==> config.mk <==
export PLATFORM = ihp-sg13g2
export DESIGN_NAME = add_serial_nbit
export DESIGN_NICKNAME = d
export VERILOG_FILES = /design/src/rtl/add_pkg.sv /design/src/rtl/serial_fa_slice.sv /design/src/rtl/add_serial_nbit.sv
export SDC_FILE = /design/constraint.sdc
export NUM_CORES = 1
export LEC_CHECK = 0
export ABC_AREA = 1
export BUFFER_PORTS_ARGS = -buffer_cell sg13g2_buf_2
export CAP_MARGIN = 5
export CORE_UTILIZATION = 39
export DETAILED_ROUTE_END_ITERATION = 10
export GPL_TIMING_DRIVEN = 0
export PLACE_DENSITY_LB_ADDON = 0.05
export SLEW_MARGIN = 20
export SYNTH_ARGS = -nofsm -noshare
export SYNTH_HDL_FRONTEND = slang
export SYNTH_SLANG_ARGS = --single-unit
==> constraint.sdc <==
create_clock -name clk -period 1.85 [get_ports clk]
set_clock_uncertainty 0.15 [all_clocks]
set_input_delay 0.0925 -clock clk [delete_from_list [all_inputs] [get_ports clk]]
set_output_delay 0.0925 -clock clk [all_outputs]
set_load 0.02 [all_outputs]
==> src/rtl/add_pkg.sv <==
// +----------------------------------------------------------------------+
// | add_pkg : shared types and sizing helpers for the serial adder       |
// | Rev 1.0 : initial release                                            |
// +----------------------------------------------------------------------+
`default_nettype none

package add_pkg;

  typedef enum logic [1:0] {
    IDLE = 2'd0,
    RUN  = 2'd1,
    DONE = 2'd2
  } state_t;

  function automatic int calc_n(input int width, input int digit);
    return width / digit;
  endfunction

  // A one-digit operation still needs a one-bit counter.
  function automatic int calc_cnt_w(input int n);
    return (n > 1) ? $clog2(n) : 1;
  endfunction

endpackage

`default_nettype wire

==> src/rtl/serial_fa_slice.sv <==
// +----------------------------------------------------------------------+
// | serial_fa_slice : one-bit combinational full adder                   |
// | Rev 1.0 : initial release                                            |
// +----------------------------------------------------------------------+
`default_nettype none

module serial_fa_slice (
  input  logic a_i,
  input  logic b_i,
  input  logic cin_i,
  output logic sum_o,
  output logic cout_o
);

  assign sum_o  = a_i ^ b_i ^ cin_i;
  assign cout_o = (a_i & b_i) | (cin_i & (a_i ^ b_i));

endmodule

`default_nettype wire

==> src/rtl/add_serial_nbit.sv <==
// +----------------------------------------------------------------------+
// | add_serial_nbit : DIGIT-bits-per-clock serial adder/subtractor       |
// | Rev 1.0 : initial release                                            |
// +----------------------------------------------------------------------+
`default_nettype none

module add_serial_nbit
  import add_pkg::*;
#(
  parameter int WIDTH = 8,
  parameter int DIGIT = 1
) (
  input  logic             clk,
  input  logic             rst_n,
  input  logic             start,
  input  logic             sub,
  input  logic [WIDTH-1:0] a,
  input  logic [WIDTH-1:0] b,
  input  logic             cin,
  output logic             busy,
  output logic             done,
  output logic [WIDTH-1:0] result,
  output logic             cout,
  output logic             ovf
);

  localparam int N     = calc_n(WIDTH, DIGIT);
  localparam int CNT_W = calc_cnt_w(N);

  generate
    if ((WIDTH < 2) || (WIDTH % DIGIT != 0)) begin : g_param_check
      $error("add_serial_nbit: WIDTH must be >= 2 and divisible by DIGIT");
    end
  endgenerate

  state_t             state_q, state_d;
  logic [WIDTH-1:0]   op_a_q, op_a_d;
  logic [WIDTH-1:0]   op_b_q, op_b_d;
  logic [WIDTH-1:0]   acc_q, acc_d;
  logic               carry_q, carry_d;
  logic [CNT_W-1:0]   cnt_q, cnt_d;
  logic [WIDTH-1:0]   result_q, result_d;
  logic               cout_q, cout_d;
  logic               ovf_q, ovf_d;

  logic [DIGIT:0]     w_c;
  logic [DIGIT-1:0]   w_s;
  logic [WIDTH-1:0]   w_acc_next;
  logic               w_last;

  assign w_c[0] = carry_q;

  generate
    for (genvar i = 0; i < DIGIT; i++) begin : g_slice
      serial_fa_slice u_slice (
        .a_i    (op_a_q[i]),
        .b_i    (op_b_q[i]),
        .cin_i  (w_c[i]),
        .sum_o  (w_s[i]),
        .cout_o (w_c[i+1])
      );
    end
  endgenerate

  // New sum digit enters at the top so the LSB digit ends up at bit 0.
  generate
    if (DIGIT == WIDTH) begin : g_acc_full
      assign w_acc_next = w_s;
    end else begin : g_acc_shift
      assign w_acc_next = {w_s, acc_q[WIDTH-1:DIGIT]};
    end
  endgenerate

  assign w_last = (cnt_q == CNT_W'(N - 1));

  always_ff @(posedge clk or negedge rst_n) begin
    if (!rst_n) begin
      state_q  <= IDLE;
      op_a_q   <= '0;
      op_b_q   <= '0;
      acc_q    <= '0;
      carry_q  <= 1'b0;
      cnt_q    <= '0;
      result_q <= '0;
      cout_q   <= 1'b0;
      ovf_q    <= 1'b0;
    end else begin
      state_q  <= state_d;
      op_a_q   <= op_a_d;
      op_b_q   <= op_b_d;
      acc_q    <= acc_d;
      carry_q  <= carry_d;
      cnt_q    <= cnt_d;
      result_q <= result_d;
      cout_q   <= cout_d;
      ovf_q    <= ovf_d;
    end
  end

  always_comb begin
    state_d  = state_q;
    op_a_d   = op_a_q;
    op_b_d   = op_b_q;
    acc_d    = acc_q;
    carry_d  = carry_q;
    cnt_d    = cnt_q;
    result_d = result_q;
    cout_d   = cout_q;
    ovf_d    = ovf_q;

    case (state_q)
      IDLE, DONE: begin
        state_d = IDLE;
        if (start) begin
          op_a_d  = a;
          op_b_d  = sub ? ~b : b;
          carry_d = sub ? 1'b1 : cin;
          cnt_d   = '0;
          state_d = RUN;
        end
      end
      RUN: begin
        op_a_d  = op_a_q >> DIGIT;
        op_b_d  = op_b_q >> DIGIT;
        acc_d   = w_acc_next;
        carry_d = w_c[DIGIT];
        cnt_d   = cnt_q + CNT_W'(1);
        if (w_last) begin
          result_d = w_acc_next;
          cout_d   = w_c[DIGIT];
          ovf_d    = w_c[DIGIT] ^ w_c[DIGIT-1];
          state_d  = DONE;
        end
      end
      default: state_d = IDLE;
    endcase
  end

  assign busy   = (state_q == RUN);
  assign done   = (state_q == DONE);
  assign result = result_q;
  assign cout   = cout_q;
  assign ovf    = ovf_q;

endmodule

`default_nettype wire

==> results_dict.tcl, run 1 <==
set metrics [dict create \
    r2r_start "state_q[0]$_DFFE_PN0P_" \
    yosys_warnings 1 \
    yosysTopAreaCellShare_pct 58.5 \
    cts_made_buffers 9 \
    synth_top_area_cell "dfrbpq_1" \
    post_drt_wl_per_cell_um 21.4 \
    layout-drive-gt1-share_pct 19.9 \
    final_common_cell "nand2_1" \
    ir_drop_v 0.00458 \
    place_hpwl_um 4490 \
    portBuffers 31 \
    grt.overflow.total 0 \
    power.internal_mw 2.25 \
    rrSetupSlack_ns 0.33 \
    seq_area_frac_synth_pct 58.5 \
    netlist_area_um2 3270 \
    cp.arrival_ns 1.57 \
    row_count 23 \
    ys_seq_elements 39 \
    cts_root_buf "buf_4" \
    finalMaxSlewViolations 0 \
    nFillCells 482 \
    grt_pass1_wl_um 9370 \
    avgSynthCellArea_um2 16.6 \
    setup_viol 0 \
    cp_max_fo 8 \
    pwr-share-comb_pct 30.0 \
    die_h_um 127 \
    power.density_nw_per_um2 757 \
    cp.required_ns 1.81 \
    p_sw_mw 0.854 \
    critPathLaunchType "input port" \
    pre_cts_slack_ns 0.422 \
    grt_max_degree 9 \
    swShare_pct 27.5 \
    clk_path_buf_depth 2 \
    p_seq_share_pct 58.3 \
    total_power_mw 3.10 \
    cp-endpoint "op_a_q[7]$_DFFE_PN0P_" \
    setup_ws_ns 0.243 \
    period_needed_ns 1.61 \
    totalWireLength_um 5830 \
    power.leakage_nw 258 \
    endpoint_kind "register" \
    multiInputGateArea_um2 1070 \
    dieArea_um2 16000 \
    max_freq_mhz 622 \
    ff_latch_area_um2 1910 \
    diodes 0 \
    tns_ns 0 \
    cts.htree.levels 3 \
    dr.pass1.iters 4 \
    clkTransAtPathRegs_ns 0.04 \
    slew_headroom_pct 90.3 \
    hold_violations 0 \
    r2r_cells 7 \
    timing.hold.ws_ns 0.0582 \
    core_um2 7930 \
    area_growth_pct 25.6 \
    syn_inst 197 \
    startpoint "start" \
    worstSetupPathType "input port to register" \
    clk_latency_ns 0.23 \
    timing.final.crit_share_pct 86.9 \
    tightest_slew_ns 0.243 \
    drt_first_iter_violations 38 \
    antenna_found_initial 0 \
    metal2_length_um 2970 \
    fin_nets 294 \
    globalplace.congestion 0.464 \
    ys_types 22 \
    clock_sinks 39 \
    die_x_um 127 \
    synthTopCellsByArea "dfrbpq_1 (59%), nand2_1 (11%), o21ai_1 (5.3%)" \
    viasPerCell 5.42 \
    syn_nets 218 \
    drv_fanout 0 \
    rsz0062_at_grt "no" \
    tapCellCount 0 \
    io_pins 33 \
    track_usage_pct 5.44 \
    metal3_length_um 2790 \
    start_util_pct 41.2 \
    clockPowerShare_pct 11.7 \
    drc 0 \
    hp-class "input port to register" \
    utilization_pct 51.7 \
    grt_pass1_vias 1628 \
    cts_tree "built" \
    num_vias 1474 \
    r2r_end "op_a_q[7]$_DFFE_PN0P_" \
    metal4_length_um 60 \
    postRouteAntennaNets 0 \
    outcome "completed" \
    mostFrequentLayoutCells "nand2_1 (51), dfrbpq_1 (39), buf_2 (33)" \
    drv_cap 0 \
    postCtsSetupBuffers 0 \
]
## cell type report
type,instances,share of cell area [%]
Clock buffer,9,3.18
Multi-Input combinational cell,122,26.1
Inverter,28,3.94
Buffer,8,3.05
Clock inverter,1,0.133
Timing Repair Buffer,65,17.1
Sequential cell,39,46.6
## stage by stage
stage	cell area, um2	cells
after CTS	4100	272
after floorplan	3270	197
after global routing	4100	272
final	4100	272
after detailed placement	3660	243
after global placement	3550	228
## layer usage
metal | track usage, % | vias to the layer above | share of wire (%)
Metal1 | - | 806 | -
Metal5 | 0 | - | 0
Metal2 | 12.9 | 658 | 51
Metal4 | 0 | 0 | 1.0
Metal3 | 9.23 | 10 | 48
## synthesized netlist by cell type, drive strengths merged
library cell  number
xor2               7
nand2b             1
a22oi              8
inv               28
nor3               2
xnor2              1
nor2              13
a21oi              9
a21o               1
o21ai             19
nand2             52
buf                8
dfrbpq            39
nand3              9
## state kept, by name (all words and copies together), names as in the netlist
| name | flops |
|---|---|
| cout | 1 |
| result | 8 |
| state_q | 2 |
| op_b_q | 8 |
| acc_q | 7 |
| carry_q | 1 |
| cnt_q | 3 |
| op_a_q | 8 |
| ovf | 1 |
## worst min-delay path by stage
stage | from | end | slack [ns] | cells past startpoint
floorplan | rst_n | acc_q[1]$_DFFE_PN0P_ | 0.04 | 0
global route | sub | op_b_q[6]$_DFFE_PN0P_ | 0.05 | 4
CTS | sub | op_b_q[6]$_DFFE_PN0P_ | 0.05 | 4
finish | sub | op_b_q[6]$_DFFE_PN0P_ | 0.06 | 4
global placement | a[7] | op_a_q[7]$_DFFE_PN0P_ | 0.12 | 3
detailed placement | ovf$_DFFE_PN0P_ | ovf$_DFFE_PN0P_ | 0.13 | 2
## power groups by stage
stage / clock network [mW] / registers (mW) / logic, mW
6_report: 0.363 / 1.81 / 0.933
5_1_grt: 0.410 / 1.84 / 1.04
4_1_cts: 0.378 / 1.81 / 0.941
3_5_place_dp: 0 / 1.82 / 0.906
3_3_place_gp: 0 / 1.81 / 0.840
2_1_floorplan: 0 / 1.85 / 0.548
## what timing repair did
item,4_1_cts,5_1_grt
hold buffers,19,0
endpoints found under the hold margin,18,0
endpoints found under the setup margin,0,0
gates resized for setup,0,0
## worst max-delay path: stages
cell,delay [ns]
dlygate4sd3_1,0.36
buf_2,0.08
inv_1,0.04
nor2_2,0.08
nor2_2,0.10
buf_4,0.12
buf_1,0.18
nand2_1,0.09
o21ai_1,0.05
dlygate4sd3_1,0.38
## logic make-up (layout without fill, tap and decap cells)
kind of cell / after synthesis / count (layout) / synth area share [%]
AND/OR/NAND/NOR: 77 / 77 / 18.3
buffers and inverters: 36 / 111 / 8.78
XOR/XNOR: 8 / 8 / 3.56
AO/OA/AOI/OAI: 37 / 37 / 10.8
flip-flops: 39 / 39 / 58.5
No activity file was read; power rests on OpenSTA's default activity.
==> run 2, diff against run 1 <==
--- a/config.mk
+++ b/config.mk
@@ -5,7 +5,6 @@
 export SDC_FILE = /design/constraint.sdc
 export NUM_CORES = 1
 export LEC_CHECK = 0
-export ABC_AREA = 1
 export BUFFER_PORTS_ARGS = -buffer_cell sg13g2_buf_2
 export CAP_MARGIN = 5
 export CORE_UTILIZATION = 39
==> run 2 against run 1 <==
Synthesized cell count shrank 24%; final area is 3.4% lower; register-to-register slack improved by 0.12 ns; wire length is 2.4% lower; power up 2.4%; cell count shrank 18%; core utilization fell by 0.71 points; sequential share of layout area grew 1.7 points; worst hold slack got worse by 0.027 ns; sequential cell count did not move; critical path type is now register to output pin.
==> results_dict.tcl, run 2 <==
set metrics [dict create \
    outcome "completed" \
    core_um2 7760 \
    startpoint "state_q[0]$_DFFE_PN0P_" \
    area_growth_pct 25.8 \
    layout-drive-gt1-share_pct 23.4 \
    ir_drop_v 0.00421 \
    synthTopCellsByArea "dfrbpq_1 (61%), mux2_1 (10%), o21ai_1 (5.8%)" \
    clock_sinks 39 \
    viasPerCell 5.79 \
    diodes 0 \
    yosysTopAreaCellShare_pct 60.7 \
    tightest_slew_ns 0.260 \
    synth.most_common_cell "dfrbpq_1" \
    die_x_um 125 \
    drt_first_iter_violations 58 \
    postCtsSetupBuffers 0 \
    clockPowerShare_pct 11.6 \
    slew_headroom_pct 89.6 \
    drv_cap 0 \
    portBuffers 31 \
    r2r_start "state_q[0]$_DFFE_PN0P_" \
    timing.final.crit_share_pct 83.0 \
    cts_hold_buffers 18 \
    final_cells 222 \
    hp-class "input port to async pin" \
    drv_fanout 0 \
    syn_inst 149 \
    metal2_length_um 3130 \
    post_drt_wl_per_cell_um 25.6 \
    tapCellCount 0 \
    synthTopCellsByCount "dfrbpq_1 (39), o21ai_1 (20), mux2_1 (18), inv_1 (15), a22oi_1 (14)" \
    swShare_pct 25.9 \
    place_inst 194 \
    r2r_end "result[7]$_DFFE_PN0P_" \
    clk_path_buf_depth 2 \
    endpoint_kind "output pin" \
    avgSynthCellArea_um2 21.1 \
    seq_area_frac_synth_pct 60.7 \
    pwr-share-comb_pct 30.0 \
    power.density_nw_per_um2 803 \
    yosys_warnings 1 \
    cts.htree.levels 3 \
    ys_types 27 \
    cts_made_buffers 9 \
    row_count 23 \
    hold_violations 0 \
    totalWireLength_um 5680 \
    track_usage_pct 5.34 \
    max_freq_mhz 651 \
    metal3_length_um 2480 \
    grt_pass1_vias 1416 \
    ys_seq_elements 39 \
    p_seq_share_pct 58.4 \
    cp_max_fo 8 \
    cts_root_buf "buf_4" \
    cts_resized 0 \
    setup_viol 0 \
    clk_latency_ns 0.22 \
    cp.required_ns 1.61 \
    grt.overflow.total 0 \
    postRouteAntennaNets 0 \
    period_needed_ns 1.54 \
    metal4_length_um 79 \
    clkTransAtPathRegs_ns 0.04 \
    critPathLaunchType "register" \
    netlist_area_um2 3150 \
    globalplace.congestion 0.485 \
    power.internal_mw 2.36 \
    finalMaxSlewViolations 0 \
    place_hpwl_um 4200 \
    worstSetupPathType "register to output pin" \
    die_h_um 125 \
    mostFrequentLayoutCells "dfrbpq_1 (39), buf_2 (35), o21ai_1 (20)" \
    num_vias 1286 \
    power.leakage_nw 265 \
    grt_pass1_wl_um 8860 \
    antenna_found_initial 0 \
    cp.arrival_ns 1.29 \
    cp-endpoint "busy" \
    synthFlopType "dfrbpq_1" \
    rrSetupSlack_ns 0.45 \
    syn_nets 170 \
    fin_nets 244 \
    r2r_cells 8 \
    grt_max_degree 9 \
    drc 0 \
    dieArea_um2 15600 \
    cts_tree "built" \
    synth_top_area_cell "dfrbpq_1" \
    dr.pass1.iters 4 \
    rsz0062_at_grt "no" \
    io_pins 33 \
    final_common_cell "dfrbpq_1" \
    tns_ns 0 \
    start_util_pct 40.6 \
    p_sw_mw 0.822 \
]
[run 2: area by class of cell]
type                            count  area [um2]
Buffer                              6        67.1
Inverter                           17         111
Fill cell                         429        3800
Multi-Input combinational cell     87        1060
Timing Repair Buffer               63         677
Sequential cell                    39        1910
Clock buffer                        9         131
Clock inverter                      1        5.44
[run 2: logic make-up (layout without fill, tap and decap cells)]
kind of cell	Yosys count	in the layout	share of synthesized area, %
AOI/OAI and AO/OA	39	39	12.3
xor gates and xnor gates	10	10	4.61
buffers and inverters	23	96	5.65
DFF	39	39	60.7
muxes	18	18	10.4
and+or+nand+nor	20	20	6.40
[run 2: routing by layer]
metal   global-route usage, %  share of wire, %
Metal2                   14.0                55
Metal3                   8.15                44
Metal4                      0               1.4
Metal5                      0                 0
[run 2: through the flow]
stage                     area, um2  util [%]  setup slack (ns)  hold slack (ns)  power [mW]
final                          3960      51.0             0.314           0.0314        3.18
after global routing           3960      51.0             0.202           0.0263        3.36
after CTS                      3960      51.0             0.285           0.0178        3.21
after detailed placement       3530      45.5             0.426            0.114        2.82
after global placement         3430      44.2             0.739            0.109        2.76
after floorplan                3150         -             0.854           0.0381        2.50
[run 2: worst min-delay path by stage]
stage	start	to	slack [ns]	cells past startpoint
after floorplan	rst_n	acc_q[1]$_DFFE_PN0P_	0.04	0
after global placement	a[7]	op_a_q[7]$_DFFE_PN0P_	0.11	3
after detailed placement	a[7]	op_a_q[7]$_DFFE_PN0P_	0.11	3
after CTS	rst_n	op_b_q[1]$_DFFE_PN0P_	0.02	2
after global routing	rst_n	op_b_q[2]$_DFFE_PN0P_	0.03	2
final	rst_n	op_b_q[1]$_DFFE_PN0P_	0.03	2
[run 2: critical path, stage by stage (launching register included)]
cell,delay [ns]
dfrbpq_1,0.22
nand2b_2,0.07
buf_8,0.10
inv_8,0.03
buf_1,0.18
buf_2,0.15
buf_1,0.17
buf_2,0.15
[run 2: power by group through the flow]
stage | combinational [mW] | sequential (mW) | clock [mW]
2_1_floorplan | 0.612 | 1.89 | 0
3_3_place_gp | 0.898 | 1.87 | 0
3_5_place_dp | 0.941 | 1.88 | 0
4_1_cts | 0.967 | 1.86 | 0.384
5_1_grt | 1.06 | 1.89 | 0.411
6_report | 0.953 | 1.86 | 0.370
==> run 3, diff against run 2 <==
==> constraint.sdc (replaced) <==
create_clock -name clk -period 1.4 [get_ports clk]
set_clock_uncertainty 0.15 [all_clocks]
set_input_delay 0.07 -clock clk [delete_from_list [all_inputs] [get_ports clk]]
set_output_delay 0.07 -clock clk [all_outputs]
set_load 0.02 [all_outputs]
==> run 3 against run 2 <==
Clock-buffer cell count is the same; sequential cell count is the same; cell count grew 0.45%; worst hold slack got worse by 0.023 ns; sequential share of layout area is 0.35 points lower; critical path depth unchanged; core utilization increased by 0.42 points; non-clock buffer count rose by 1; die area unchanged; worst setup slack got worse by 0.21 ns; wire length up 0.30%; critical endpoint unchanged; largest power group unchanged; highest routed layer unchanged.
==> results_dict.tcl, run 3 (synthesis results as in run 2) <==
set metrics [dict create \
    outcome "completed" \
    post_drt_wl_per_cell_um 25.6 \
    tapCellCount 0 \
    postRouteAntennaNets 0 \
    p_seq_share_pct 58.1 \
    layout-drive-gt1-share_pct 24.7 \
    grt.overflow.total 0 \
    area_growth_pct 26.9 \
    r2r_end "result[7]$_DFFE_PN0P_" \
    cts_made_buffers 9 \
    cts_root_buf "buf_4" \
    clkTransAtPathRegs_ns 0.04 \
    critPathLaunchType "register" \
    drt_first_iter_violations 57 \
    pwr-share-comb_pct 30.4 \
    cts_tree "built" \
    clk_path_buf_depth 2 \
    power.internal_mw 3.14 \
    clock_sinks 39 \
    drc 0 \
    grt_pass1_vias 1420 \
    place_hpwl_um 4200 \
    timing.final.crit_share_pct 92.6 \
    setup_viol 0 \
    tightest_slew_ns 0.260 \
    cp.required_ns 1.18 \
    grt_pass1_wl_um 8880 \
    metal2_length_um 3090 \
    viasPerCell 5.90 \
    power.density_nw_per_um2 1060 \
    drv_fanout 0 \
    utilization_pct 51.4 \
    diodes 0 \
    r2r_start "state_q[1]$_DFFE_PN0P_" \
    cp_max_fo 8 \
    fin_nets 245 \
    startpoint "state_q[1]$_DFFE_PN0P_" \
    cp_slowest_cell "dfrbpq_1" \
    dr.pass1.iters 4 \
    metal4_length_um 118 \
    row_count 23 \
    p_sw_mw 1.09 \
    power.leakage_nw 263 \
    tns_ns 0 \
    endpoint_kind "output pin" \
    crit_chain "nand2b_2, buf_8, inv_8, buf_4, buf_2, buf_4, buf_2" \
    hp-class "input port to async pin" \
    core_um2 7760 \
    io_pins 33 \
    final_cells 223 \
    total_power_mw 4.23 \
    slowest_delay_ns 0.18 \
    metal3_length_um 2490 \
    die_h_um 125 \
    die_x_um 125 \
    num_vias 1315 \
    dieArea_um2 15600 \
    period_needed_ns 1.30 \
    track_usage_pct 5.35 \
    crit_buf_inv 6 \
    hold_violations 0 \
    place_inst 194 \
    postCtsSetupBuffers 0 \
    clockPowerShare_pct 11.6 \
    rsz0062_at_grt "no" \
    grt_max_degree 9 \
    cp.arrival_ns 1.08 \
    swShare_pct 25.8 \
    start_util_pct 40.6 \
    finalMaxSlewViolations 0 \
    clk_latency_ns 0.22 \
    cts.htree.levels 3 \
    mostFrequentLayoutCells "dfrbpq_1 (38), buf_2 (35), o21ai_1 (20)" \
    antenna_found_initial 0 \
    final_common_cell "dfrbpq_1" \
    worstSetupPathType "register to output pin" \
    globalplace.congestion 0.485 \
    totalWireLength_um 5700 \
    max_freq_mhz 771 \
    path_delay_family "buffers and inverters" \
    r2r_cells 8 \
    slew_headroom_pct 89.6 \
    nFillCells 430 \
    drv_cap 0 \
    ir_drop_v 0.00727 \
    portBuffers 31 \
    rrSetupSlack_ns 0.12 \
]
[run 3: cell count changes in the layout (fill, tap and decap cells not counted), sizes merged]
| cell | delta |
|---|---|
| dlygate4sd3 | +1 |
[run 3: routing by layer]
layer	track usage, %	share of wire [%]	vias up
Metal5	0	0	-
Metal4	0	2.1	0
Metal3	8.15	44	23
Metal2	14.0	54	591
Metal1	-	-	701
[run 3: layout make-up]
class,count,area (um2),area share (%)
Clock buffer,9,131,3.27
Buffer,6,67.1,1.68
Clock inverter,1,5.44,0.136
Multi-Input combinational cell,87,1060,26.5
Sequential cell,39,1910,47.9
Inverter,17,111,2.77
Timing Repair Buffer,64,708,17.7
[run 3: power by group through the flow]
stage | logic, mW | clock network, mW | registers [mW]
4_1_cts | 1.29 | 0.507 | 2.46
3_5_place_dp | 1.24 | 0 | 2.48
5_1_grt | 1.43 | 0.544 | 2.51
6_report | 1.29 | 0.490 | 2.46
2_1_floorplan | 0.809 | 0 | 2.49
3_3_place_gp | 1.19 | 0 | 2.46
[run 3: how the worst max path moves through the flow]
stage | endpoint | slack, ns | cells past startpoint
global route | busy | 0.03 | 7
finish | busy | 0.10 | 7
floorplan | ovf$_DFFE_PN0P_ | 0.40 | 4
detailed placement | result[7]$_DFFE_PN0P_ | -0.02 | 8
global placement | op_a_q[2]$_DFFE_PN0P_ | 0.29 | 4
CTS | busy | 0.009 | 7
[run 3: worst register-to-register path: cells and delay by family, from the launching register on]
family	cells	stage delay, ns
muxes	1	0.16
and+or+nand+nor	2	0.18
DFF	1	0.18
buffers and inverters	5	0.51
[run 3: repair_timing]
| item | CTS | global route |
|---|---|---|
| setup endpoints to repair | 3 | 3 |
| endpoints found under the hold margin | 18 | 0 |
| pin swaps | 0 | 0 |
| hold buffers | 19 | 0 |
| gates resized for setup | 2 | 3 |
[run 3: per-stage QoR]
step / setup WS, ns / cell area (um2) / hold WS [ns]
2_1_floorplan: 0.404 / 3150 / 0.0156
3_3_place_gp: 0.289 / 3430 / 0.0864
3_5_place_dp: -0.0240 / 3530 / 0.0912
4_1_cts: 0.00929 / 3980 / 0.00144
5_1_grt: 0.0253 / 3990 / 0.00384
6_report: 0.103 / 3990 / 0.00799
